## src/rtl/cpu_bus_pkg.sv

```systemverilog
// Shared definitions for the CPU bus-access block: bus widths and FSM state encoding.
// Also used by the timing stage and the bus arbiter.
package cpu_bus_pkg;

    localparam int ADDR_W = 27;
    localparam int DATA_W = 32;

    typedef enum logic [1:0] {
        S_IDLE       = 2'd0,
        S_FETCH_WAIT = 2'd1,
        S_MEM_WAIT   = 2'd2
    } state_t;

endpackage

```

## src/rtl/cpu_bus_access.sv

```systemverilog
// Bus-side partner of the CPU timing stage: runs instruction fetches and load/store
// transactions, and holds the timing stage via busy until each access completes.
module cpu_bus_access #(
    parameter int ADDR_W = cpu_bus_pkg::ADDR_W,
    parameter int DATA_W = cpu_bus_pkg::DATA_W
) (
    input  logic              clk,
    input  logic              reset,
    input  logic              fetch,
    input  logic              readMem,
    input  logic [ADDR_W-1:0] pc,
    input  logic [ADDR_W-1:0] mem_addr,
    input  logic [DATA_W-1:0] mem_wdata,
    input  logic              mem_read,
    input  logic              mem_write,
    output logic              busy,
    output logic [DATA_W-1:0] instr,
    output logic [DATA_W-1:0] mem_rdata,
    output logic              bus_start,
    output logic [ADDR_W-1:0] bus_addr,
    output logic [DATA_W-1:0] bus_data,
    output logic              bus_we,
    input  logic [DATA_W-1:0] bus_q,
    input  logic              bus_done
);
    import cpu_bus_pkg::*;

    state_t            state_q, state_d;
    logic              done_q, done_d;
    logic              bus_start_q, bus_start_d;
    logic              bus_we_q, bus_we_d;
    logic [ADDR_W-1:0] bus_addr_q, bus_addr_d;
    logic [DATA_W-1:0] bus_data_q, bus_data_d;
    logic [DATA_W-1:0] instr_q, instr_d;
    logic [DATA_W-1:0] mem_rdata_q, mem_rdata_d;
    logic              need_mem;

    assign need_mem = mem_read | mem_write;

    // done is registered, so busy is high in the first cycle of every strobe.
    assign busy = ~done_q & (fetch | (readMem & need_mem));

    always_comb begin
        state_d     = state_q;
        done_d      = done_q;
        bus_start_d = 1'b0;
        bus_we_d    = bus_we_q;
        bus_addr_d  = bus_addr_q;
        bus_data_d  = bus_data_q;
        instr_d     = instr_q;
        mem_rdata_d = mem_rdata_q;

        case (state_q)
            S_IDLE: begin
                if (fetch && !done_q) begin
                    bus_start_d = 1'b1;
                    bus_addr_d  = pc;
                    bus_we_d    = 1'b0;
                    state_d     = S_FETCH_WAIT;
                end else if (readMem && need_mem && !done_q) begin
                    bus_start_d = 1'b1;
                    bus_addr_d  = mem_addr;
                    bus_we_d    = mem_write;
                    bus_data_d  = mem_wdata;
                    state_d     = S_MEM_WAIT;
                end
            end
            S_FETCH_WAIT: begin
                if (bus_done) begin
                    // A fetch strobe that has already dropped must not leave done set.
                    instr_d = bus_q;
                    done_d  = fetch;
                    state_d = S_IDLE;
                end
            end
            S_MEM_WAIT: begin
                if (bus_done) begin
                    if (!bus_we_q) begin
                        mem_rdata_d = bus_q;
                    end
                    done_d  = 1'b1;
                    state_d = S_IDLE;
                end
            end
            default: begin
                state_d = S_IDLE;
            end
        endcase

        if (!fetch && !readMem) begin
            done_d = 1'b0;
        end
    end

    always_ff @(posedge clk) begin
        if (reset) begin
            state_q     <= S_IDLE;
            done_q      <= 1'b0;
            bus_start_q <= 1'b0;
            bus_we_q    <= 1'b0;
            bus_addr_q  <= '0;
            bus_data_q  <= '0;
            instr_q     <= '0;
            mem_rdata_q <= '0;
        end else begin
            state_q     <= state_d;
            done_q      <= done_d;
            bus_start_q <= bus_start_d;
            bus_we_q    <= bus_we_d;
            bus_addr_q  <= bus_addr_d;
            bus_data_q  <= bus_data_d;
            instr_q     <= instr_d;
            mem_rdata_q <= mem_rdata_d;
        end
    end

    assign bus_start = bus_start_q;
    assign bus_we    = bus_we_q;
    assign bus_addr  = bus_addr_q;
    assign bus_data  = bus_data_q;
    assign instr     = instr_q;
    assign mem_rdata = mem_rdata_q;

endmodule

```

## config.mk

```make
export PLATFORM = ihp-sg13g2
export DESIGN_NAME = cpu_bus_access
export DESIGN_NICKNAME = d
export VERILOG_FILES = /design/src/rtl/cpu_bus_pkg.sv /design/src/rtl/cpu_bus_access.sv
export SDC_FILE = /design/constraint.sdc
export NUM_CORES = 1
export LEC_CHECK = 0
export ABC_CLOCK_PERIOD_IN_PS = 1300
export BUFFER_PORTS_ARGS = -buffer_cell sg13g2_buf_2
export CAP_MARGIN = 20
export CORE_ASPECT_RATIO = 0.5
export CORE_MARGIN = 25
export CORE_UTILIZATION = 51
export CTS_BUF_LIST = sg13g2_buf_4 sg13g2_buf_8
export DETAILED_ROUTE_END_ITERATION = 8
export PLACE_DENSITY = 0.95
export SYNTH_ARGS = -nofsm -noshare
export SYNTH_HDL_FRONTEND = slang
export SYNTH_SLANG_ARGS = --single-unit
export TNS_END_PERCENT = 10
```

## constraint.sdc

```tcl
create_clock -name clk -period 1.3 [get_ports clk]
set_input_delay 0.195 -clock clk [delete_from_list [all_inputs] [get_ports clk]]
set_output_delay 0.195 -clock clk [all_outputs]
set_load 0.05 [all_outputs]
```

# --- Word level (Yosys, flattened, before mapping) ---
# Index checks and enable logic that the tools add are counted.
totals:
  inputBits: 125
  output_inout_bits: 126
  wordCells: 54
  ff_bits: 128
classes:
  n_bitwise: 8
  n_eq_ne: 6
  reduce_logical: 19
  n_mux: 13
ops:
  columns: ["op", "n"]
  rows:
  - ["2-to-1 mux 27 bit", 2]
  - ["AND reduction 3 bit", 3]
  - ["2-to-1 mux 1 bit", 6]
  - ["2-to-1 mux 2 bit", 3]
  - ["AND reduction 2 bit", 3]
  - ["OR reduction 2 bit", 3]
  - ["logical AND 1 bit", 4]
  - ["!= test 2 bit, second input constant", 2]
  - ["NOT 1 bit", 4]
  - ["case mux 2 bit (2 select lines)", 1]
  - ["nonzero test 2 bit", 2]
  - ["logical NOT 1 bit", 3]
  - ["!= test 3 bit, second input constant", 1]
  - ["bitwise AND 1 bit", 2]
  - ["equality test 2 x 1 -> 1 bit, second input constant", 1]
  - ["equality test 2 bit, second input constant", 1]
  - ["logical NOT 2 bit", 1]
  - ["!= test 2 x 1 -> 1 bit, second input constant", 1]
  - ["bitwise OR 1 bit", 2]
  - ["case mux 1 bit (2 select lines)", 1]

# --- Logic depth before layout (Yosys ltp) ---
# Gate-level depths: netlist of run 1.
depth:
  ltp_word: 6
  ltp_mapped: 7
  depth_no_buf: 4

# --- Worst setup path before layout of run 1 ---
# Ideal clock, no wire load.
synth_timing:
  path_type: "flip-flop to flip-flop"
  from: "register state_q[0]"
  to: "register bus_data_q[0], in the netlist bus_data[0]"
  synth_period_minus_slack_ps: 959
  setup_time_ps: 126
  stages_incl_launch_ff: 8
  required_ps: 1174
  path_slack_ps: 341
  path_buffers: 3
  arrival_ps: 833
  cell_sequence: "dfrbpq_1 buf_4 or3_1 nor3_2 buf_8 buf_8 nand2b_1 a21oi_1"
synth_between:
  elab_chain_cells: 2
synth_lines:
  columns: ["item", "line", "text"]
  rows:
  - ["start: declaration", "cpu_bus_access.sv:28", "state_t state_q, state_d;"]
  - ["start signal: assignment", "cpu_bus_access.sv:106", "state_q <= state_d;"]
  - ["logical NOT 2 bit", "cpu_bus_access.sv:53", "case (state_q)"]
  - ["AND reduction 3 bit (no source line)", null, null]
  - ["end signal: assignment", "cpu_bus_access.sv:111", "bus_data_q <= bus_data_d;"]
  - ["end: declaration", "cpu_bus_access.sv:33", "logic [DATA_W-1:0] bus_data_q, bus_data_d;"]
# Every way passes these cells.
# A chain may end at the register's enable or synchronous reset.

# --- Final worst setup path of run 1 ---
layout_timing:
  from: "register state_q[1]"
  to: "register bus_data_q[18], in the netlist bus_data[18]"
# The elaborated chain is that of the path after synthesis.

==> impl_metrics.csv, run 1 <==
group,metric,value,unit
status,status,"complete, but fails checks",
status,violations,"max-fanout violations",
clocking,cts_resized,0,
clocking,cts.reportedPaths.clkPinSlew,0.02,ns
floorplan,ios,251,
timing,finalMaxSlewViolations,0,
floorplan,fp.dieH,151.7,microns
timing,setup_viol,0,
placement,post_dp_cell_area,13770,sq um
clocking,cts_hold_buf,0,
clocking,cts_tree,"built",
worst_setup_path,path_class,"reg -> reg",
worst_setup_path,crit_family,"simple AND/OR/NAND/NOR gates",
worst_hold_path,hold_class,"in -> reg",
clocking,htreeDepth,5,
floorplan,die-area,38460,sq um
timing,hold_viol,0,
grt,grt_max_degree,17,
timing,timing.fmax,819.1,MHz
yosys,synth_top_cells_by_area,"dfrbpq_1, nand2_1, a21oi_1",
placement,port_buffers,250,
power_and_ir_drop,internal-power,8.771,mW
floorplan,start_util,53.03,%
clocking,clk_latency,0.29,ns
clocking,clockBufferDepth,3,
yosys,synth-seq-cells,128,
timing,period_share,93.91,%
grt,grt_usage,9.697,%
routing,routed_via_density,5.379,
layout,area_growth,41.47,%
power_and_ir_drop,clkPwrFrac,37.0,%
yosys,synth.most_common_cell,"nand2_1",
routing,wl,29.09,mm
yosys,netlist_instances,599,
floorplan,rows,26,
placement,place.gp.congestion,0.5664,
worst_setup_path,end_kind,"flip-flop",
floorplan,core,19910,sq um
clocking,cts_setup_buffers,0,
routing,drc,0,
yosys,syn_area_per_cell,17.62,sq um
power_and_ir_drop,p_per_area,730.7,nW/um^2
power_and_ir_drop,p_leak,415.0,nW
layout,diodes,0,
timing,min_period,1.221,ns
power_and_ir_drop,combinationalPowerShare,11.0,%
placement,place_hpwl,23.84,mm
layout,final_layout_size_suffix_gt1_share,30.26,%
placement,dp.cells,1002,
worst_setup_path,cpPeakStageDelay,0.23,ns
grt,grt_pass1_wl,42.99,mm
clocking,clockRootBuffer,"buf_8",
job,drv_cap,0,
worst_setup_path,cpMostUsedCell,"buf_1",
routing,wl_per_cell,27.67,microns
worst_setup_path,crit_arrival,1.38,ns
power_and_ir_drop,switching_power,2.141,mW
timing,rsz0062_at_grt,"true",
timing,slew_headroom,87.71,%
floorplan,die_width,253.5,microns
timing,worstMarginPinSlew,0.3081,ns
timing,fin_ws,0.07917,ns
grt,grt_pass1_vias,5607,
layout,final_cells,1051,
timing,drv_fanout,1,
worst_setup_path,critPathMaxFanout,8,
grt,overflow,0,
placement,dp_slack,0.07638,ns
power_and_ir_drop,peakVddDrop,8.432,mV
yosys,synth-seq-area-share,59.40,%
yosys,yosysWarnings,1,
layout,fin_nets,1178,
yosys,syn_area,10560,sq um
worst_setup_path,cp_cell_sequence,"or3_1 > nor3_2 > buf_1 > buf_1 > nand2_1 > a21oi_1",
power_and_ir_drop,seqPwrFrac,52.0,%
worst_setup_path,cp-start-kind,"flip-flop",
routing,ant_nets,0,
worst_setup_path,path_buf_inv,2,
layout,stdcell_area,14930,sq um
routing,initialDrtViolationCount,450,
routing,vias,5653,
yosys,synth_cell_type_count,23,
clocking,clock_sinks,128,
clocking,cts_made_buffers,49,
power_and_ir_drop,finalPower,10.91,mW
routing,drt-pass1-iter-count,5,
grt,antenna_found_initial,0,
yosys,synth_top_area_share,59.40,%
worst_setup_path,cp_slowest_cell,"or3_1",
yosys,yosysTopAreaCell,"dfrbpq_1",
power_and_ir_drop,swShare,19.62,%
worst_setup_path,cp.required,1.46,ns
timing,finalClockSkew,0.005424,ns
yosys,synth_common_cells,"nand2_1, dfrbpq_1, a21oi_1",
floorplan,well_tap_count,0,
yosys,ys.flop_type,"dfrbpq_1",
[metrics by stage]
stage | utilization [%] | hold WS [ns] | TNS [ns]
CTS | 74.96 | 0.06426 | 0
floorplan | - | 0.2940 | 0
global placement | 69.16 | 0.2849 | 0
finish | 75.02 | 0.07682 | 0
global route | 75.02 | 0.05763 | -0.01269
detailed placement | 69.16 | 0.2880 | 0
[flip-flops by register name, summed over array words and instances, names as in the netlist]
register / cells
bus_data: 32
instr: 32
mem_rdata: 32
bus_addr: 27
state_q: 2
bus_start: 1
bus_we: 1
done_q: 1
[routing by layer]
metal   share of wire (%)  GRT usage, %  wire length (microns)
Metal5                  0             0                      0
Metal3                 33         11.40                   9472
Metal2                 62         28.84                  18070
Metal4                5.3        0.5547                   1539
[final cells by class]
class,count,area (sq um)
Clock buffer,49,1156
Timing Repair Buffer,321,2845
Multi-Input combinational cell,422,3718
Sequential cell,128,6271
Inverter,3,16.33
Tie cell,128,929.0
Fill cell,871,4973
[power by group through the flow]
stage | Combinational [mW] | Sequential [mW] | Clock, mW
6_report | 1.20 | 5.68 | 4.03
5_1_grt | 1.28 | 5.69 | 4.29
4_1_cts | 1.19 | 5.68 | 4.07
3_5_place_dp | 1.18 | 5.72 | 0
3_3_place_gp | 1.14 | 5.71 | 0
2_1_floorplan | 0.447 | 6.03 | 0
[path summary, 6_finish.rpt]
| path | start | end | slack (ns) | depth (start not counted) |
|---|---|---|---|---|
| hold reg to reg | instr[31]$_SDFFE_PP0P_ | instr[31]$_SDFFE_PP0P_ | 0.30 | 2 |
| setup reg to reg | state_q[1]$_SDFFE_PP0P_ | bus_data[18]$_SDFFE_PP0P_ | 0.08 | 6 |
| hold / removal | mem_wdata[2] | bus_data[2]$_SDFFE_PP0P_ | 0.08 | 3 |
| setup / recovery | state_q[1]$_SDFFE_PP0P_ | bus_data[18]$_SDFFE_PP0P_ | 0.08 | 6 |
[worst reg2reg max path, stage by stage, from the launching register on]
cell and delay, ns:
dfrbpq_1 0.22, or3_1 0.23, nor3_2 0.15, buf_1 0.20
buf_1 0.12, nand2_1 0.08, a21oi_1 0.09
[placed cells by master, fill, tap and decap left out, types with 2 or more instances in the layout]
cell type and instances:
a21oi_1 98, a22oi_1 2, buf_1 56, buf_2 262, buf_8 51, dfrbpq_1 128, inv_1 3, mux2_1 27
nand2_1 161, nand2b_1 33, nand3b_1 2, nor2_1 60, nor2b_1 2, nor3_1 28, nor3_2 2, tiehi 128
[cells by family (layout without fill, tap and decap cells)]
logic type | after synthesis | after routing | share of synthesized area [%]
other | 1 | 128 | 0.06875
buffers and inverters | 48 | 373 | 5.363
muxes | 27 | 27 | 4.641
AOI/OAI and AO/OA | 104 | 104 | 9.057
and+or+nand+nor | 291 | 291 | 21.47
DFF | 128 | 128 | 59.40
No activity file was read; power rests on OpenSTA's default activity.
==> inputs of run 2 (changes only) <==
--- a/config.mk
+++ b/config.mk
@@ -13,6 +13,7 @@
 export CORE_UTILIZATION = 51
 export CTS_BUF_LIST = sg13g2_buf_4 sg13g2_buf_8
 export DETAILED_ROUTE_END_ITERATION = 8
+export MAX_ROUTING_LAYER = Metal4
 export PLACE_DENSITY = 0.95
 export SYNTH_ARGS = -nofsm -noshare
 export SYNTH_HDL_FRONTEND = slang
==> run 2 against run 1 <==
The run still ends with max-fanout violations unresolved; critical endpoint is now bus_data[14]$_SDFFE_PP0P_; cell count unchanged; fmax up 0.58%; sequential share of layout area about the same; critical path type unchanged; wire length about the same; first-iteration DRC count down 0.89%; setup slack better by 0.0071 ns; worst hold slack about the same.
==> impl_metrics.csv, run 2 (synthesis results as in run 1) <==
group,metric,value,unit
status,status,"complete, but fails checks",
status,violations,"max-fanout violations",
worst_setup_path,cp-start-kind,"flip-flop",
worst_setup_path,cp-endpoint,"bus_data[14]$_SDFFE_PP0P_",
layout,final_layout_size_suffix_gt1_share,30.35,%
worst_setup_path,reg2reg_depth,6,
grt,grt_use_metal3,11.38,%
layout,final-seq-area,6271,sq um
routing,drt-pass1-iter-count,5,
floorplan,die_width,253.5,microns
clocking,htreeDepth,5,
placement,place.gp.congestion,0.7068,
timing,finalClockSkew,0.005808,ns
grt,grt_pass1_wl,43.10,mm
worst_setup_path,rr_endpoint,"bus_data[14]$_SDFFE_PP0P_",
worst_setup_path,crit-reg2reg-launch,"state_q[1]$_SDFFE_PP0P_",
worst_hold_path,timing.hold.worst_path_depth,3,
layout,final_cell_mix,"buf_2, nand2_1, dfrbpq_1, tiehi, a21oi_1",
routing,routed_via_density,5.334,
floorplan,start_util,53.03,%
worst_setup_path,critPathMaxFanout,8,
floorplan,rows,26,
layout,diodes,0,
clocking,cts_made_buffers,49,
placement,place_hpwl,23.84,mm
grt,busiest_layer,"Metal2",
power_and_ir_drop,p_per_area,730.1,nW/um^2
placement,port_buffers,250,
timing,drv_fanout,1,
routing,vias,5606,
floorplan,ios,251,
layout,area_growth,41.49,%
routing,drc,0,
worst_setup_path,crit_start,"state_q[1]$_SDFFE_PP0P_",
timing,holdWs,0.07711,ns
clocking,cts_setup_buffers,0,
power_and_ir_drop,peakVddDrop,8.442,mV
clocking,cts.reportedPaths.clkPinSlew,0.02,ns
layout,multiInputGateArea,3718,sq um
timing,timing.fmax,823.9,MHz
clocking,clockRootBuffer,"buf_8",
timing,rsz0062_at_grt,"false",
clocking,clockBufferDepth,3,
worst_setup_path,r2r_slack,0.09,ns
layout,nFillCells,870,
worst_setup_path,path_class,"reg -> reg",
clocking,cts_tree,"built",
timing,period_share,93.37,%
grt,grtUsagemetal4,0.6545,%
floorplan,well_tap_count,0,
power_and_ir_drop,finalPower,10.90,mW
timing,min_period,1.214,ns
layout,layout_commonest_cell,"buf_2",
timing,slew_headroom,87.34,%
grt,metal2_usage,28.72,%
layout,fin_nets,1178,
grt,grt_pass1_vias,5651,
worst_setup_path,cp.required,1.47,ns
worst_setup_path,end_kind,"flip-flop",
floorplan,fp.dieH,151.7,microns
timing,setup_viol,0,
clocking,clk_latency,0.29,ns
layout,post-route-util,75.03,%
worst_setup_path,crit_arrival,1.38,ns
floorplan,core,19910,sq um
routing,initialDrtViolationCount,446,
routing,ant_nets,0,
timing,hold_viol,0,
job,drv_cap,0,
routing,wl,29.09,mm
timing,worstMarginPinSlew,0.3175,ns
routing,wl_per_cell,27.68,microns
worst_hold_path,hold_class,"in -> reg",
grt,grt_usage,13.41,%
grt,overflow,0,
power_and_ir_drop,p_leak,415.0,nW
timing,finalMaxSlewViolations,0,
floorplan,die-area,38460,sq um
timing,fin_setup_tns,0,ns
grt,antenna_found_initial,0,
grt,grt_max_degree,17,
clocking,clock_sinks,128,
[run 2: cell count changes in the layout (fill, tap and decap cells not counted)]
| cell | previous run | this run |
|---|---|---|
| buf_2 | 262 | 263 |
| buf_1 | 56 | 55 |
[run 2: timing repair]
action                     in CTS  in global routing
hold buffers                    0                  0
setup endpoints to repair       0                 20
resized for setup               0                  5
[run 2: where the power goes]
group	switching (mW)	total (mW)	internal (mW)
Combinational	0.782	1.20	0.416
Sequential	0.0735	5.68	5.61
Clock	1.28	4.03	2.75
[run 2: critical path, stage by stage, from the launching register on]
cell and delay [ns]:
dfrbpq_1 0.22, or3_1 0.23, nor3_2 0.16, buf_2 0.15, buf_1 0.16, nand2b_1 0.11, a21oi_1 0.06
[run 2: how the worst min path moves through the flow]
stage          slack, ns                  startpoint                          to
2_1_floorplan       0.29     state_q[1]$_SDFFE_PP0P_     state_q[0]$_SDFFE_PP0P_
3_3_place_gp        0.28  mem_rdata[11]$_SDFFE_PP0P_  mem_rdata[11]$_SDFFE_PP0P_
3_5_place_dp        0.29      instr[12]$_SDFFE_PP0P_      instr[12]$_SDFFE_PP0P_
4_1_cts             0.06               mem_wdata[14]   bus_data[14]$_SDFFE_PP0P_
5_1_grt             0.06                    bus_q[8]       instr[8]$_SDFFE_PP0P_
6_report            0.08                mem_wdata[2]    bus_data[2]$_SDFFE_PP0P_
[run 2: layout make-up]
class	instances	area share, %
Inverter	3	0.1093
Sequential cell	128	41.98
Multi-Input combinational cell	422	24.89
Clock buffer	49	7.738
Tie cell	128	6.220
Timing Repair Buffer	321	19.06
[run 2: routing by layer]
metal	wire, microns	share of wire, %	up-vias
Metal1	-	-	2849
Metal2	17950	62	2550
Metal3	9517	33	207
Metal4	1627	5.6	0
Metal5	0	0	-
[run 2: metrics by stage]
step                worst slack [ns]  cells  cell area [sq um]
detailed placement           0.07638   1002              13770
global route                0.003221   1051              14940
floorplan                     0.3406    726              11480
global placement              0.1623   1002              13770
CTS                          0.06639   1051              14920
finish                       0.08625   1051              14940
==> inputs of run 3 (changes only) <==
--- a/config.mk
+++ b/config.mk
@@ -8,13 +8,15 @@
 export ABC_CLOCK_PERIOD_IN_PS = 1300
 export BUFFER_PORTS_ARGS = -buffer_cell sg13g2_buf_2
 export CAP_MARGIN = 20
+export CELL_PAD_IN_SITES_DETAIL_PLACEMENT = 1
+export CELL_PAD_IN_SITES_GLOBAL_PLACEMENT = 1
 export CORE_ASPECT_RATIO = 0.5
 export CORE_MARGIN = 25
-export CORE_UTILIZATION = 51
+export CORE_UTILIZATION = 39
 export CTS_BUF_LIST = sg13g2_buf_4 sg13g2_buf_8
 export DETAILED_ROUTE_END_ITERATION = 8
 export MAX_ROUTING_LAYER = Metal4
-export PLACE_DENSITY = 0.95
+export PLACE_DENSITY = 0.94
 export SYNTH_ARGS = -nofsm -noshare
 export SYNTH_HDL_FRONTEND = slang
 export SYNTH_SLANG_ARGS = --single-unit
==> run 3 against run 2 <==
The flow still finishes with violations (max-fanout violations); non-clock buffer count up 6; largest cell class unchanged; die area is 22% higher; register-to-register slack hardly changed; final area up 0.47%; clock skew is 0.0028 ns higher; sequential power is essentially flat; critical path depth did not move; setup slack better by 0.0063 ns; sequential cell count unchanged; first-iteration DRC count fell by 26%.
==> impl_metrics.csv, run 3 (synthesis results as in run 1) <==
group,metric,value,unit
floorplan,rows,30,
floorplan,core,26290,sq um
worst_setup_path,reg2reg_depth,6,
clocking,htreeDepth,5,
routing,vias,5757,
layout,final_layout_size_suffix_gt1_share,30.46,%
timing,finalClockSkew,0.008609,ns
grt,grt_usage,12.59,%
layout,post-route-util,57.08,%
placement,place.gp.congestion,0.6777,
power_and_ir_drop,p_leak,685.7,nW
worst_setup_path,cp-start-kind,"flip-flop",
layout,layout_commonest_cell,"buf_2",
timing,min_period,1.207,ns
routing,wl,33.36,mm
floorplan,well_tap_count,0,
clocking,clk_latency,0.30,ns
routing,initialDrtViolationCount,328,
timing,drv_fanout,1,
worst_setup_path,crit_arrival,1.36,ns
grt,grt_pass1_wl,49.05,mm
clocking,cts_tree,"built",
worst_setup_path,rr_endpoint,"bus_data[1]$_SDFFE_PP0P_",
worst_setup_path,end_kind,"flip-flop",
job,drv_cap,0,
timing,timing.fmax,828.2,MHz
clocking,clock_sinks,128,
routing,drc,0,
layout,stdcell_area,15010,sq um
timing,period_share,92.88,%
clocking,clockRootBuffer,"buf_8",
floorplan,die-area,47020,sq um
floorplan,fp.dieH,166.3,microns
floorplan,die_width,282.7,microns
clocking,cts_made_buffers,49,
grt,grt_max_degree,17,
layout,final_cells,1057,
routing,drt-pass1-iter-count,4,
status,status,"complete, but fails checks",
status,violations,"max-fanout violations",
worst_hold_path,hp-start,"mem_wdata[10]",
timing,setup_viol,0,
grt,overflow,0,
timing,rsz0062_at_grt,"false",
floorplan,start_util,40.15,%
grt,grt_pass1_vias,6096,
clocking,cts.reportedPaths.clkPinSlew,0.02,ns
power_and_ir_drop,p_per_area,732.1,nW/um^2
worst_setup_path,crit-reg2reg-launch,"state_q[1]$_SDFFE_PP0P_",
routing,wl_per_cell,31.56,microns
grt,antenna_found_initial,0,
placement,place_hpwl,26.11,mm
timing,fin_setup_tns,0,ns
timing,finalMaxSlewViolations,0,
layout,final_cell_mix,"buf_2, nand2_1, dfrbpq_1, tiehi, a21oi_1",
worst_setup_path,r2r_slack,0.09,ns
floorplan,ios,251,
routing,ant_nets,0,
worst_hold_path,timing.hold.worst_path_depth,3,
worst_hold_path,hold_class,"in -> reg",
timing,hold_viol,0,
worst_setup_path,critPathMaxFanout,7,
clocking,cts_setup_buffers,0,
layout,diodes,0,
layout,fin_nets,1184,
layout,nFillCells,1809,
power_and_ir_drop,peakVddDrop,23.78,mV
placement,dp.cells,1008,
worst_hold_path,hold_end,"bus_data[10]$_SDFFE_PP0P_",
worst_setup_path,path_class,"reg -> reg",
routing,routed_via_density,5.447,
timing,worstMarginPinSlew,0.4017,ns
placement,post_dp_cell_area,13840,sq um
worst_setup_path,cp.required,1.46,ns
timing,holdWs,0.07625,ns
clocking,clockBufferDepth,3,
timing,slew_headroom,83.98,%
placement,port_buffers,250,
layout,area_growth,42.16,%
[run 3: cell types whose count changed in the layout (fill, tap and decap cells not counted), sizes merged]
cell,change
buf,+6
[run 3: worst max-delay path by stage]
stage	slack, ns	startpoint	depth (start not counted)	to
floorplan	0.34	state_q[0]$_SDFFE_PP0P_	7	bus_data[0]$_SDFFE_PP0P_
global placement	0.11	fetch	6	bus_addr[18]$_SDFFE_PP0P_
detailed placement	0.06	fetch	6	bus_addr[18]$_SDFFE_PP0P_
CTS	0.004	state_q[1]$_SDFFE_PP0P_	6	bus_data[23]$_SDFFE_PP0P_
global route	0.01	state_q[1]$_SDFFE_PP0P_	6	bus_data[13]$_SDFFE_PP0P_
finish	0.09	state_q[1]$_SDFFE_PP0P_	6	bus_data[1]$_SDFFE_PP0P_
[run 3: repair_timing]
action,in CTS,in global routing
gates resized for setup,0,6
hold buffers,0,0
setup endpoints to repair,0,25
[run 3: cell type report]
cell class	count	area, sq um	share of cell area [%]
sequential	128	6271	41.78
multi-input combinational	422	3712	24.74
timing repair buffer	327	2923	19.48
clock buffer	49	1156	7.702
tie	128	929.0	6.190
inverter	3	16.33	0.1088
[run 3: routing by layer]
metal	routed length (microns)	share of wire, %	track usage [%]
Metal2	21960	66	27.68
Metal3	10110	30	10.14
Metal4	1282	3.8	0.5888
Metal5	0	0	-
[run 3: where the power goes]
part	total (mW)	switching (mW)	internal, mW
clock	4.07	1.32	2.75
combinational	1.23	0.810	0.420
sequential	5.68	0.0759	5.61
total	11.0	2.21	8.78
[run 3: worst max-delay path: stages, from the launching register on]
cell	delay, ns
dfrbpq_1	0.22
or3_1	0.21
nor3_2	0.14
buf_4	0.16
buf_1	0.14
nand2_1	0.10
a21oi_1	0.09
[run 3: per-stage QoR]
step	setup WS (ns)	power, mW
finish	0.09257	10.99
detailed placement	0.05915	6.920
CTS	0.004365	11.02
global placement	0.1124	6.875
floorplan	0.3406	6.477
global route	0.01011	11.35
